$ cat config.mk
export PLATFORM = asap7
export DESIGN_NAME = comprovador_comptador
export DESIGN_NICKNAME = d
export VERILOG_FILES = /design/src/rtl/comprovador_comptador.sv
export SDC_FILE = /design/constraint.sdc
export NUM_CORES = 1
export LEC_CHECK = 0
export BUFFER_PORTS_ARGS = -buffer_cell BUFx4_ASAP7_75t_R
export CORE_MARGIN = 1.5
export CORE_UTILIZATION = 58
export CORNER = WC
export CTS_CLUSTER_DIAMETER = 40
export DETAILED_ROUTE_END_ITERATION = 10
export PLACE_DENSITY_LB_ADDON = 0.3
export SYNTH_ARGS = -nofsm -noshare
export SYNTH_HDL_FRONTEND = slang
export SYNTH_SLANG_ARGS = --single-unit
$ cat constraint.sdc
# times in ps, capacitances in fF
create_clock -name clk -period 660 [get_ports clk]
set_input_delay 33 -clock clk [delete_from_list [all_inputs] [get_ports clk]]
set_output_delay 33 -clock clk [all_outputs]
set_load 5 [all_outputs]
$ cat src/rtl/comprovador_comptador.sv
// comprovador_comptador: sequence checker for an enabled up-counter bus.
// Predicts each sample from the previous one, locks after LOCK_COUNT correct
// increments and then reports out-of-sequence values as errors.
// Optional build macro COMPROVADOR_ZERO_RESYNC_EN: when defined, a value of
// zero seen while locked (and not predicted) is taken as a counter reset
// instead of an error.
//
//   state    | meaning
//   ---------+------------------------------------------------------------
//   S_IDLE   | first sample after reset, nothing to compare against yet
//   S_SYNC   | counting consecutive correct increments towards lock
//   S_LOCKED | locked on; any mismatch is reported as an error

module comprovador_comptador #(
    parameter int WIDTH      = 8,
    parameter int LOCK_COUNT = 4,
    parameter int ERR_CNT_W  = 8
) (
    input  logic                 clk,
    input  logic                 rst,
    input  logic                 en_in,
    input  logic [WIDTH-1:0]     cnt_in,
    input  logic                 clr_err,
    output logic                 locked,
    output logic                 err_pulse,
    output logic                 err_sticky,
    output logic [ERR_CNT_W-1:0] err_count,
    output logic [WIDTH-1:0]     expected
);

    typedef enum logic [1:0] {
        S_IDLE,
        S_SYNC,
        S_LOCKED
    } state_t;

    localparam logic [7:0]           LOCK_TARGET = 8'(LOCK_COUNT);
    localparam logic [ERR_CNT_W-1:0] ERR_MAX     = '1;

    state_t               state, state_nxt;
    logic [7:0]           good_cnt, good_cnt_nxt;
    logic [WIDTH-1:0]     prev_cnt;
    logic                 prev_en;
    logic [WIDTH-1:0]     pred;
    logic                 match;
    logic                 zero_resync;
    logic                 err_hit;
    logic                 locked_nxt;
    logic                 err_sticky_nxt;
    logic [ERR_CNT_W-1:0] err_count_nxt;

    assign pred  = prev_en ? prev_cnt + WIDTH'(1) : prev_cnt;
    assign match = (cnt_in == pred);

`ifdef COMPROVADOR_ZERO_RESYNC_EN
    assign zero_resync = (cnt_in == '0) && (pred != '0);
`else
    assign zero_resync = 1'b0;
`endif

    // Next-state, lock tracking and error bookkeeping for the current sample.
    always_comb begin
        state_nxt      = state;
        good_cnt_nxt   = good_cnt;
        locked_nxt     = locked;
        err_hit        = 1'b0;
        err_sticky_nxt = err_sticky;
        err_count_nxt  = err_count;

        case (state)
            S_IDLE: begin
                state_nxt = S_SYNC;
            end
            S_SYNC: begin
                if (!match) begin
                    good_cnt_nxt = 8'd0;
                end else if (prev_en) begin
                    good_cnt_nxt = good_cnt + 8'd1;
                    if (good_cnt + 8'd1 == LOCK_TARGET) begin
                        state_nxt  = S_LOCKED;
                        locked_nxt = 1'b1;
                    end
                end
            end
            S_LOCKED: begin
                if (!match && !zero_resync) begin
                    err_hit      = 1'b1;
                    locked_nxt   = 1'b0;
                    good_cnt_nxt = 8'd0;
                    state_nxt    = S_SYNC;
                end
            end
            default: begin
                state_nxt = S_IDLE;
            end
        endcase

        // A new error beats a simultaneous clear: the count restarts at one.
        if (err_hit) begin
            err_sticky_nxt = 1'b1;
            if (clr_err)
                err_count_nxt = ERR_CNT_W'(1);
            else if (err_count != ERR_MAX)
                err_count_nxt = err_count + ERR_CNT_W'(1);
        end else if (clr_err) begin
            err_sticky_nxt = 1'b0;
            err_count_nxt  = '0;
        end
    end

    // State, history and registered outputs; reset wins over everything.
    always_ff @(posedge clk) begin
        if (rst) begin
            state      <= S_IDLE;
            good_cnt   <= 8'd0;
            prev_cnt   <= '0;
            prev_en    <= 1'b0;
            locked     <= 1'b0;
            err_pulse  <= 1'b0;
            err_sticky <= 1'b0;
            err_count  <= '0;
            expected   <= '0;
        end else begin
            state      <= state_nxt;
            good_cnt   <= good_cnt_nxt;
            prev_cnt   <= cnt_in;
            prev_en    <= en_in;
            locked     <= locked_nxt;
            err_pulse  <= err_hit;
            err_sticky <= err_sticky_nxt;
            err_count  <= err_count_nxt;
            expected   <= en_in ? cnt_in + WIDTH'(1) : cnt_in;
        end
    end

endmodule
==> results of run 1 <==
## critical path, delay by kind of cell, from the launching register on
kind | cells | cell delay (ps)
compound gates | 4 | 244
flops | 1 | 121
simple gates | 3 | 203
## cell families (layout without fill, tap and decap cells)
kind of cell / Yosys count / in the layout
and+or+nand+nor: 80 / 80
AOI/OAI and AO/OA: 48 / 48
buffers and inverters: 43 / 84
DFF: 38 / 38
xor gates and xnor gates: 20 / 20
## layer usage
metal,vias up,global-route usage,share of wire
M1,845,-,-
M2,1039,0.142,0.41
M3,88,0.113,0.47
M4,24,0.0197,0.068
M5,0,0.0288,0.050
M6,0,0,0
M7,-,0,0
## state kept, by name, summed over array words and instances (netlist names)
signal,flops
prev_cnt,8
state,2
locked,1
good_cnt,8
err_sticky,1
err_count,8
expected,8
prev_en,1
err_pulse,1
## area by class of cell
type	count	area (µm²)
Multi-Input combinational cell	148	16.1
Clock buffer	7	1.24
Timing Repair Buffer	44	4.08
Fill cell	255	12.4
Sequential cell	38	11.1
Tap cell	50	1.46
Clock inverter	1	0.0729
Inverter	32	1.40
## placed cells by master (no fill, tap or decap), drive strengths merged
master | Yosys | layout
AND2 | 20 | 20
AND3 | 12 | 12
AND4 | 5 | 5
AND5 | 2 | 2
AO21 | 13 | 13
AO31 | 1 | 1
AO32 | 4 | 4
AOI21 | 2 | 2
AOI211 | 3 | 3
BUF | 11 | 51
DFFHQN | 38 | 38
INV | 32 | 33
NAND2 | 7 | 7
NAND3 | 1 | 1
NOR2 | 11 | 11
NOR3 | 1 | 1
OA21 | 12 | 12
OA211 | 8 | 8
OAI21 | 4 | 4
OAI22 | 1 | 1
OR2 | 5 | 5
OR3 | 9 | 9
OR4 | 6 | 6
OR5 | 1 | 1
XNOR2 | 10 | 10
XOR2 | 10 | 10
## stage by stage
stage / cell area [µm²] / setup slack (ps) / total power (µW) / std cells / utilization
2_1_floorplan: 29.5 / 117 / 68.3 / 229 / -
3_3_place_gp: 33.1 / 109 / 72.0 / 299 / 0.694
3_5_place_dp: 33.1 / 97.7 / 72.1 / 299 / 0.694
4_1_cts: 35.4 / 87.1 / 121 / 320 / 0.741
5_1_grt: 35.4 / 73.8 / 123 / 320 / 0.741
6_report: 35.4 / 89.6 / 120 / 320 / 0.741
## how the worst max path moves through the flow
stage / start / endpoint / slack (ps)
6_report: prev_en / err_count[6] / 90
3_5_place_dp: prev_en / err_count[6] / 98
4_1_cts: prev_en / err_count[6] / 87
2_1_floorplan: prev_en / err_count[6] / 117
3_3_place_gp: prev_en / err_count[6] / 109
5_1_grt: prev_en / err_count[6] / 74
## timing repair
action,CTS,global route
hold buffers,13,0
setup buffers,0,0
endpoints found under the hold margin,15,0
setup endpoints to repair,0,0
## where the power goes
group	internal, µW	total, µW	switching (µW)
combinational	8.48	15.5	6.63
sequential	54.3	55.4	1.01
clock	30.4	49.6	19.2
==> qor.yml, run 1 <==
critical_path_arrival_ps: 653
grt_pass1_wl_um: 819
startpoint_type: "flop"
syn_area_um2: 29.5
min_from: "clr_err"
grt_pass1_vias: 1894
crit_fanout: 13
worstPathRequired_ps: 742
design.core.area_um2: 47.7
wl_m2_um: 198
slew_headroom: 0.623
antenna_left: 0
dp_hpwl_um: 354
cts_resized: 0
cts_buffer_depth: 2
synthTopCellsByArea: "DFFHQNx1, AND2x2, XOR2x2"
cts-root-buf: "BUFx2"
grt_max_degree: 22
fin_crit_sh: 0.864
cts_buffers: 5
synthAdderAreaFrac: 0
m4_length_um: 33
clock_sinks: 38
timing.rr.end: "err_count[6]"
diodes: 0
synth_comb_area_leader: "simple AND/OR/NAND/NOR gates"
wl_m3_um: 226
clk_latency_ps: 83
hold_class: "in2reg"
ys.flop_type: "DFFHQNx1"
worstHoldPathCells: 4
fin_nets: 281
vias_per_cell: 6.24
synthSimpleGateAreaFrac: 0.252
p_per_area_mw_per_mm2: 3400
slew_violations: 0
area_growth_pct: 19.9
ioPinCount: 31
wl_per_cell_um: 1.51
setup_viol: 0
synth_top_area_share: 0.375
synth-xor-area-share: 0.109
tritoncts: "done"
initial_core_util: 0.618
drc: 0
layout-drive-gt1-share: 0.441
period_needed_ps: 570
grt.total_usage: 0.0621
syn_nets: 241
worstSetupEndpointType: "flop"
vias: 1996
first_iter_violations: 22
yosysMostFrequentCell: "DFFHQNx1"
synth_compound_area_frac: 0.182
r2r_slack_ps: 90
hold_ws_ps: 10.5
synthArstFlopShare: 0
whs_endpoint: "err_count[1]"
rsz0062_at_grt: "no"
first_pass_iters: 4
gp_congestion: 0.511
tns_ps: 0
max_stage_delay_ps: 121
netlist_instances: 229
crit_path_cell_trace: "OR4x1 -> OR3x1 -> OA211x2 -> OA211x2 -> AO21x2 -> OR4x1 -> OA211x2"
worstSetupPathType: "reg2reg"
dieArea_um2: 103
io_buffer_count: 30
overflow: 0
yosys_warnings: 1
ys_ff_latch: 38
ys_seq_area_frac: 0.375
max_freq_ghz: 1.75
cap_violations: 0
hold_viol: 0
synth.distinct_cells: 31
clk_pin_slew_ps: 61
status: "finished clean"
synth_largest_area_cell: "DFFHQNx1"
cts_max_level: 2
r2r_cells: 7
cpMaxStageDelayCell: "DFFHQNx1"
finClkSkew_ps: 8.84
die_width_um: 10.1
worstMarginPinSlew_ps: 121
leakagePower_uw: 0.466
die_h_um: 10.1
crit_top_cell: "OA211x2"
worst_ir_drop_vdd_uv: 1230
postSynthAreaPerCell_um2: 0.129
timing.rr.start: "prev_en"
rows: 25
drt-total-wl_um: 482
ys_top_cells_by_count: "DFFHQNx1, INVx1, AND2x2"
No activity file was read; power rests on OpenSTA's default activity.
==> run 2: changes to the inputs <==
CELL_PAD_IN_SITES_DETAIL_PLACEMENT = 0   (was not set)
CELL_PAD_IN_SITES_GLOBAL_PLACEMENT = 2   (was not set)
CORE_UTILIZATION = 37   (was 58)
GPL_TIMING_DRIVEN = 0   (was not set)
==> run 2 against run 1 <==
Net effect: utilization fell by 28 points; first-iteration DRC count rose by 91%; final cell count rose by 5.9%; sequential power barely moved; routed wire length rose by 3.5%; critical endpoint is now err_count[4].
==> qor.yml, run 2 (synthesized netlist as in run 1, its figures left out) <==
diodes: 0  # unchanged
drt-total-wl_um: 499  # was 482 µm
most-common-layout-cells: "DFFHQNx1, INVx1, BUFx4, BUFx2, AND2x2"  # was DFFHQNx1, INVx1, BUFx4, AND2x2, BUFx2
worstMarginPinSlew_ps: 94.8  # was 121 ps
clockPowerShare: 0.279  # was 0.412
cap_violations: 0  # unchanged
r2r_cells: 8  # was 7
worstSetupPathType: "reg2reg"  # unchanged
die_width_um: 11.9  # was 10.1 µm
fin_nets: 286  # was 281
overflow: 0  # unchanged
cts_buffer_depth: 2  # unchanged
first_pass_iters: 2  # was 4
clk_latency_ps: 82  # was 83 ps
hold_class: "in2reg"  # unchanged
whs_endpoint: "state[0]"  # was err_count[1]
tns_ps: 0  # unchanged
dp_hpwl_um: 377  # was 354 µm
slew_headroom: 0.704  # was 0.623
min_from: "rst"  # was clr_err
timing.rr.end: "err_count[4]"  # was err_count[6]
rsz0062_at_grt: "no"  # unchanged
final_util: 0.462  # was 0.741
timing.rr.start: "prev_en"  # unchanged
tritoncts: "done"  # unchanged
finClkSkew_ps: 8.79  # was 8.84 ps
worstPathRequired_ps: 720  # was 742 ps
worst_ir_drop_vdd_uv: 904  # was 1230 µV
r2r_slack_ps: 85  # was 90 ps
setup_viol: 0  # unchanged
swShare: 0.275  # was 0.223
period_needed_ps: 575  # was 570 ps
drc: 0  # unchanged
first_iter_violations: 42  # was 22
gp_congestion: 0.509  # was 0.511
die_h_um: 11.9  # was 10.1 µm
worstHoldPathCells: 3  # was 4
ioPinCount: 31  # unchanged
rows: 32  # was 25
antenna_left: 0  # unchanged
grt_max_degree: 14  # was 22
fin_crit_sh: 0.871  # was 0.864
clock_sinks: 38  # unchanged
fillers: 403  # was 255
p_comb_frac: 0.156  # was 0.128
slew_violations: 0  # unchanged
cts_buffers: 5  # unchanged
crit_fanout: 10  # was 13
design.core.area_um2: 77.0  # was 47.7 µm²
grt_pass1_vias: 1941  # was 1894
seqPwrFrac: 0.565  # was 0.460
status: "finished clean"  # unchanged
vias: 1996  # unchanged
p_sw_uw: 27.0  # was 26.8 µW
startpoint_type: "flop"  # unchanged
final_common_cell: "DFFHQNx1"  # unchanged
grt_pass1_wl_um: 836  # was 819 µm
io_buffer_count: 27  # was 30
leakagePower_uw: 0.467  # was 0.466 µW
area_growth_pct: 20.4  # was 19.9%
grt.total_usage: 0.0452  # was 0.0621
clk_pin_slew_ps: 63  # was 61 ps
p_int_uw: 70.7  # was 93.2 µW
cts-root-buf: "BUFx2"  # unchanged
vias_per_cell: 5.89  # was 6.24
wl_per_cell_um: 1.47  # was 1.51 µm
dieArea_um2: 142  # was 103 µm²
cts_max_level: 2  # unchanged
p_per_area_mw_per_mm2: 2760  # was 3400 mW/mm²
layout-drive-gt1-share: 0.451  # was 0.441
max_freq_ghz: 1.74  # was 1.75 GHz
critical_path_arrival_ps: 634  # was 653 ps
worstSetupEndpointType: "flop"  # unchanged
initial_core_util: 0.384  # was 0.618
hold_viol: 0  # unchanged
[run 2: worst max path at each step]
stage | start | to | slack, ps | depth (start not counted)
final | prev_en | err_count[4] | 85 | 8
after global routing | prev_en | err_count[4] | 71 | 8
after CTS | prev_en | err_count[6] | 83 | 8
after detailed placement | prev_en | err_count[6] | 93 | 8
after global placement | prev_en | err_count[6] | 93 | 8
after floorplan | prev_en | err_count[6] | 117 | 8
[run 2: layer usage]
metal | global-route usage | vias up | wire length (µm)
M4 | 0.00973 | 18 | 34
M5 | 0.0239 | 0 | 22
M2 | 0.108 | 1048 | 228
M6 | 0 | 0 | 0
M3 | 0.0806 | 75 | 213
M1 | - | 855 | -
M7 | 0 | - | 0
[run 2: worst max-delay path, cell delays in order, from the launching register on]
cell and delay, ps:
DFFHQNx1 121, OR4x1 76, OR3x1 60, OA211x2 55, OA211x2 62, AO21x2 55
BUFx6f 40, OR4x1 62, NAND2x1 18
[run 2: power by group through the flow]
stage               registers, µW  clock network [µW]  logic (µW)
floorplan                    57.5                   0        10.7
global placement             57.6                   0        14.6
detailed placement           57.6                   0        14.6
CTS                          55.5                28.0        15.5
global route                 55.6                29.8        16.1
finish                       55.4                27.4        15.3
[run 2: repair_timing]
action | in CTS | in global routing
hold buffers | 11 | 0
endpoints found under the hold margin | 15 | 0
setup buffers | 0 | 0
gates resized for setup | 0 | 0
[run 2: metrics by stage]
step	hold slack, ps	area (µm²)	setup slack (ps)	instances	power [µW]
after floorplan	43.9	29.5	117	229	68.3
after global placement	80.6	34.1	93.0	320	72.2
after detailed placement	82.0	34.1	93.4	320	72.2
after CTS	1.42	35.6	83.3	339	98.9
after global routing	1.55	35.6	71.2	339	101
final	4.85	35.6	85.3	339	98.1
[run 2: cell type report]
type,count,area (µm²),area share
Clock buffer,5,0.365,0.0103
Timing Repair Buffer,38,3.56,0.100
Tap cell,64,1.87,0.0525
Multi-Input combinational cell,148,16.1,0.451
Clock inverter,3,0.248,0.00697
Sequential cell,38,11.1,0.312
Inverter,32,1.40,0.0394
Buffer,11,0.991,0.0279
==> run 3: changes to the inputs <==
CORE_ASPECT_RATIO = 1.25   (was not set)
MAX_ROUTING_LAYER = M5   (was not set)
==> run 3 against run 2 <==
Net effect: power is 16% higher; critical path depth is the same; largest cell class unchanged; utilization grew 0.95 points; maximum frequency hardly changed; clock-buffer cell count grew 3; first-iteration DRC count down 9.5%; final cell count rose by 2.7%; die area increased by 0.23%; register-to-register slack barely moved; largest power group unchanged; setup slack better by 0.29 ps; routed wire length rose by 4.0%.
==> qor.yml, run 3 (synthesized netlist as in run 1, its figures left out) <==
first_iter_violations: 38  # was 42
slew_violations: 0  # unchanged
fillers: 437  # was 403
wl_per_cell_um: 1.49  # was 1.47 µm
cts_buffer_depth: 2  # unchanged
layout-drive-gt1-share: 0.453  # was 0.451
cap_violations: 0  # unchanged
fin_nets: 287  # was 286
area_growth_pct: 23.2  # was 20.4%
slew_headroom: 0.711  # was 0.704
final_common_cell: "DFFHQNx1"  # unchanged
cts_resized: 0  # unchanged
busiest_layer: "M3"  # was M2
grt_util_m4: 0.0156  # was 0.00973
crit_fanout: 10  # unchanged
rows: 36  # was 32
clk_pin_slew_ps: 60  # was 63 ps
cts_buffers: 5  # unchanged
hold_class: "in2reg"  # unchanged
fin_crit_sh: 0.870  # was 0.871
dieArea_um2: 143  # was 142 µm²
vias_per_cell: 5.78  # was 5.89
die_width_um: 11.0  # was 11.9 µm
grtUsagem2: 0.0904  # was 0.108
grt_pass1_wl_um: 868  # was 836 µm
grt_pass1_vias: 2013  # was 1941
ioPinCount: 31  # unchanged
worstSetupEndpointType: "flop"  # unchanged
period_needed_ps: 574  # was 575 ps
cts-root-buf: "BUFx2"  # unchanged
leakagePower_uw: 0.480  # was 0.467 µW
clock_sinks: 38  # unchanged
clk_latency_ps: 81  # was 82 ps
hold_ws_ps: 14.7  # was 4.85 ps
grt.total_usage: 0.0611  # was 0.0452
io_buffer_count: 27  # unchanged
worst_ir_drop_vdd_uv: 1040  # was 904 µV
vias: 2010  # was 1996
tns_ps: 0  # unchanged
startpoint_type: "flop"  # unchanged
gp_congestion: 0.537  # was 0.509
overflow: 0  # unchanged
design.core.area_um2: 77.2  # was 77.0 µm²
worstPathRequired_ps: 718  # was 720 ps
most-common-layout-cells: "DFFHQNx1, INVx1, BUFx4, BUFx2, AND2x2"  # unchanged
first_pass_iters: 2  # unchanged
worstSetupPathType: "reg2reg"  # unchanged
cts_max_level: 2  # unchanged
grt_max_degree: 13  # was 14
drt-total-wl_um: 519  # was 499 µm
drc: 0  # unchanged
status: "finished clean"  # unchanged
grt_util_m3: 0.101  # was 0.0806
max_freq_ghz: 1.74  # about the same
initial_core_util: 0.383  # was 0.384
holdBufCountCts: 11  # unchanged
setup_viol: 0  # unchanged
cts_setup_buffers: 0  # unchanged
antenna_left: 0  # unchanged
dp_hpwl_um: 396  # was 377 µm
worstMarginPinSlew_ps: 92.6  # was 94.8 ps
hold_viol: 0  # unchanged
rsz0062_at_grt: "no"  # unchanged
power_uw: 114  # was 98.1 µW
finClkSkew_ps: 9.08  # was 8.79 ps
tritoncts: "done"  # unchanged
diodes: 0  # unchanged
critical_path_arrival_ps: 633  # was 634 ps
p_per_area_mw_per_mm2: 3140  # was 2760 mW/mm²
die_h_um: 13.0  # was 11.9 µm
[run 3: cell types whose count changed in the layout (fill, tap and decap cells not counted), sizes merged]
cell  change
INV       -3
BUF       +4
[run 3: stage by stage]
step / setup WS, ps / instance area (µm²) / std cells / utilization
after floorplan: 117 / 29.5 / 229 / -
after global placement: 96.3 / 34.4 / 328 / 0.446
after detailed placement: 94.4 / 34.4 / 328 / 0.446
after CTS: 84.4 / 36.3 / 347 / 0.471
after global routing: 70.2 / 36.4 / 348 / 0.471
final: 85.6 / 36.4 / 348 / 0.471
[run 3: power breakdown]
part	internal, µW	switching, µW	total, µW	leakage, µW
Clock	25.0	18.4	43.5	0.0207
Sequential	54.3	0.987	55.4	0.102
Combinational	8.41	6.61	15.4	0.357
[run 3: layer usage]
| layer | wire length, µm | up-vias |
|---|---|---|
| M6 | 0 | 0 |
| M5 | 22 | 0 |
| M4 | 23 | 23 |
| M1 | - | 858 |
| M3 | 266 | 59 |
| M7 | 0 | - |
| M2 | 206 | 1070 |
[run 3: final cells by class]
cell class	instances	area (µm²)	share of cell area
multi-input cells	148	16.1	0.441
flip-flops and latches	38	11.1	0.305
repair buffers	39	3.63	0.0998
well taps	72	2.10	0.0577
inverters	32	1.40	0.0385
clock buffers	8	1.12	0.0309
plain buffers	11	0.991	0.0273
[run 3: final timing paths]
kind                                   start           end  slack, ps  cells after the start
worst max register to register       prev_en  err_count[4]         86                      8
worst min-delay path               cnt_in[7]   prev_cnt[7]         15                      3
worst max-delay path                 prev_en  err_count[4]         86                      8
worst min register to register  err_count[7]  err_count[7]         87                      1
[run 3: critical path: stages, from the launching register on]
cell and delay [ps]:
DFFHQNx1 122, OR4x1 76, OR3x1 61, OA211x2 55, OA211x2 63, AO21x2 55, BUFx6f 40, OR4x1 62
NAND2x1 18
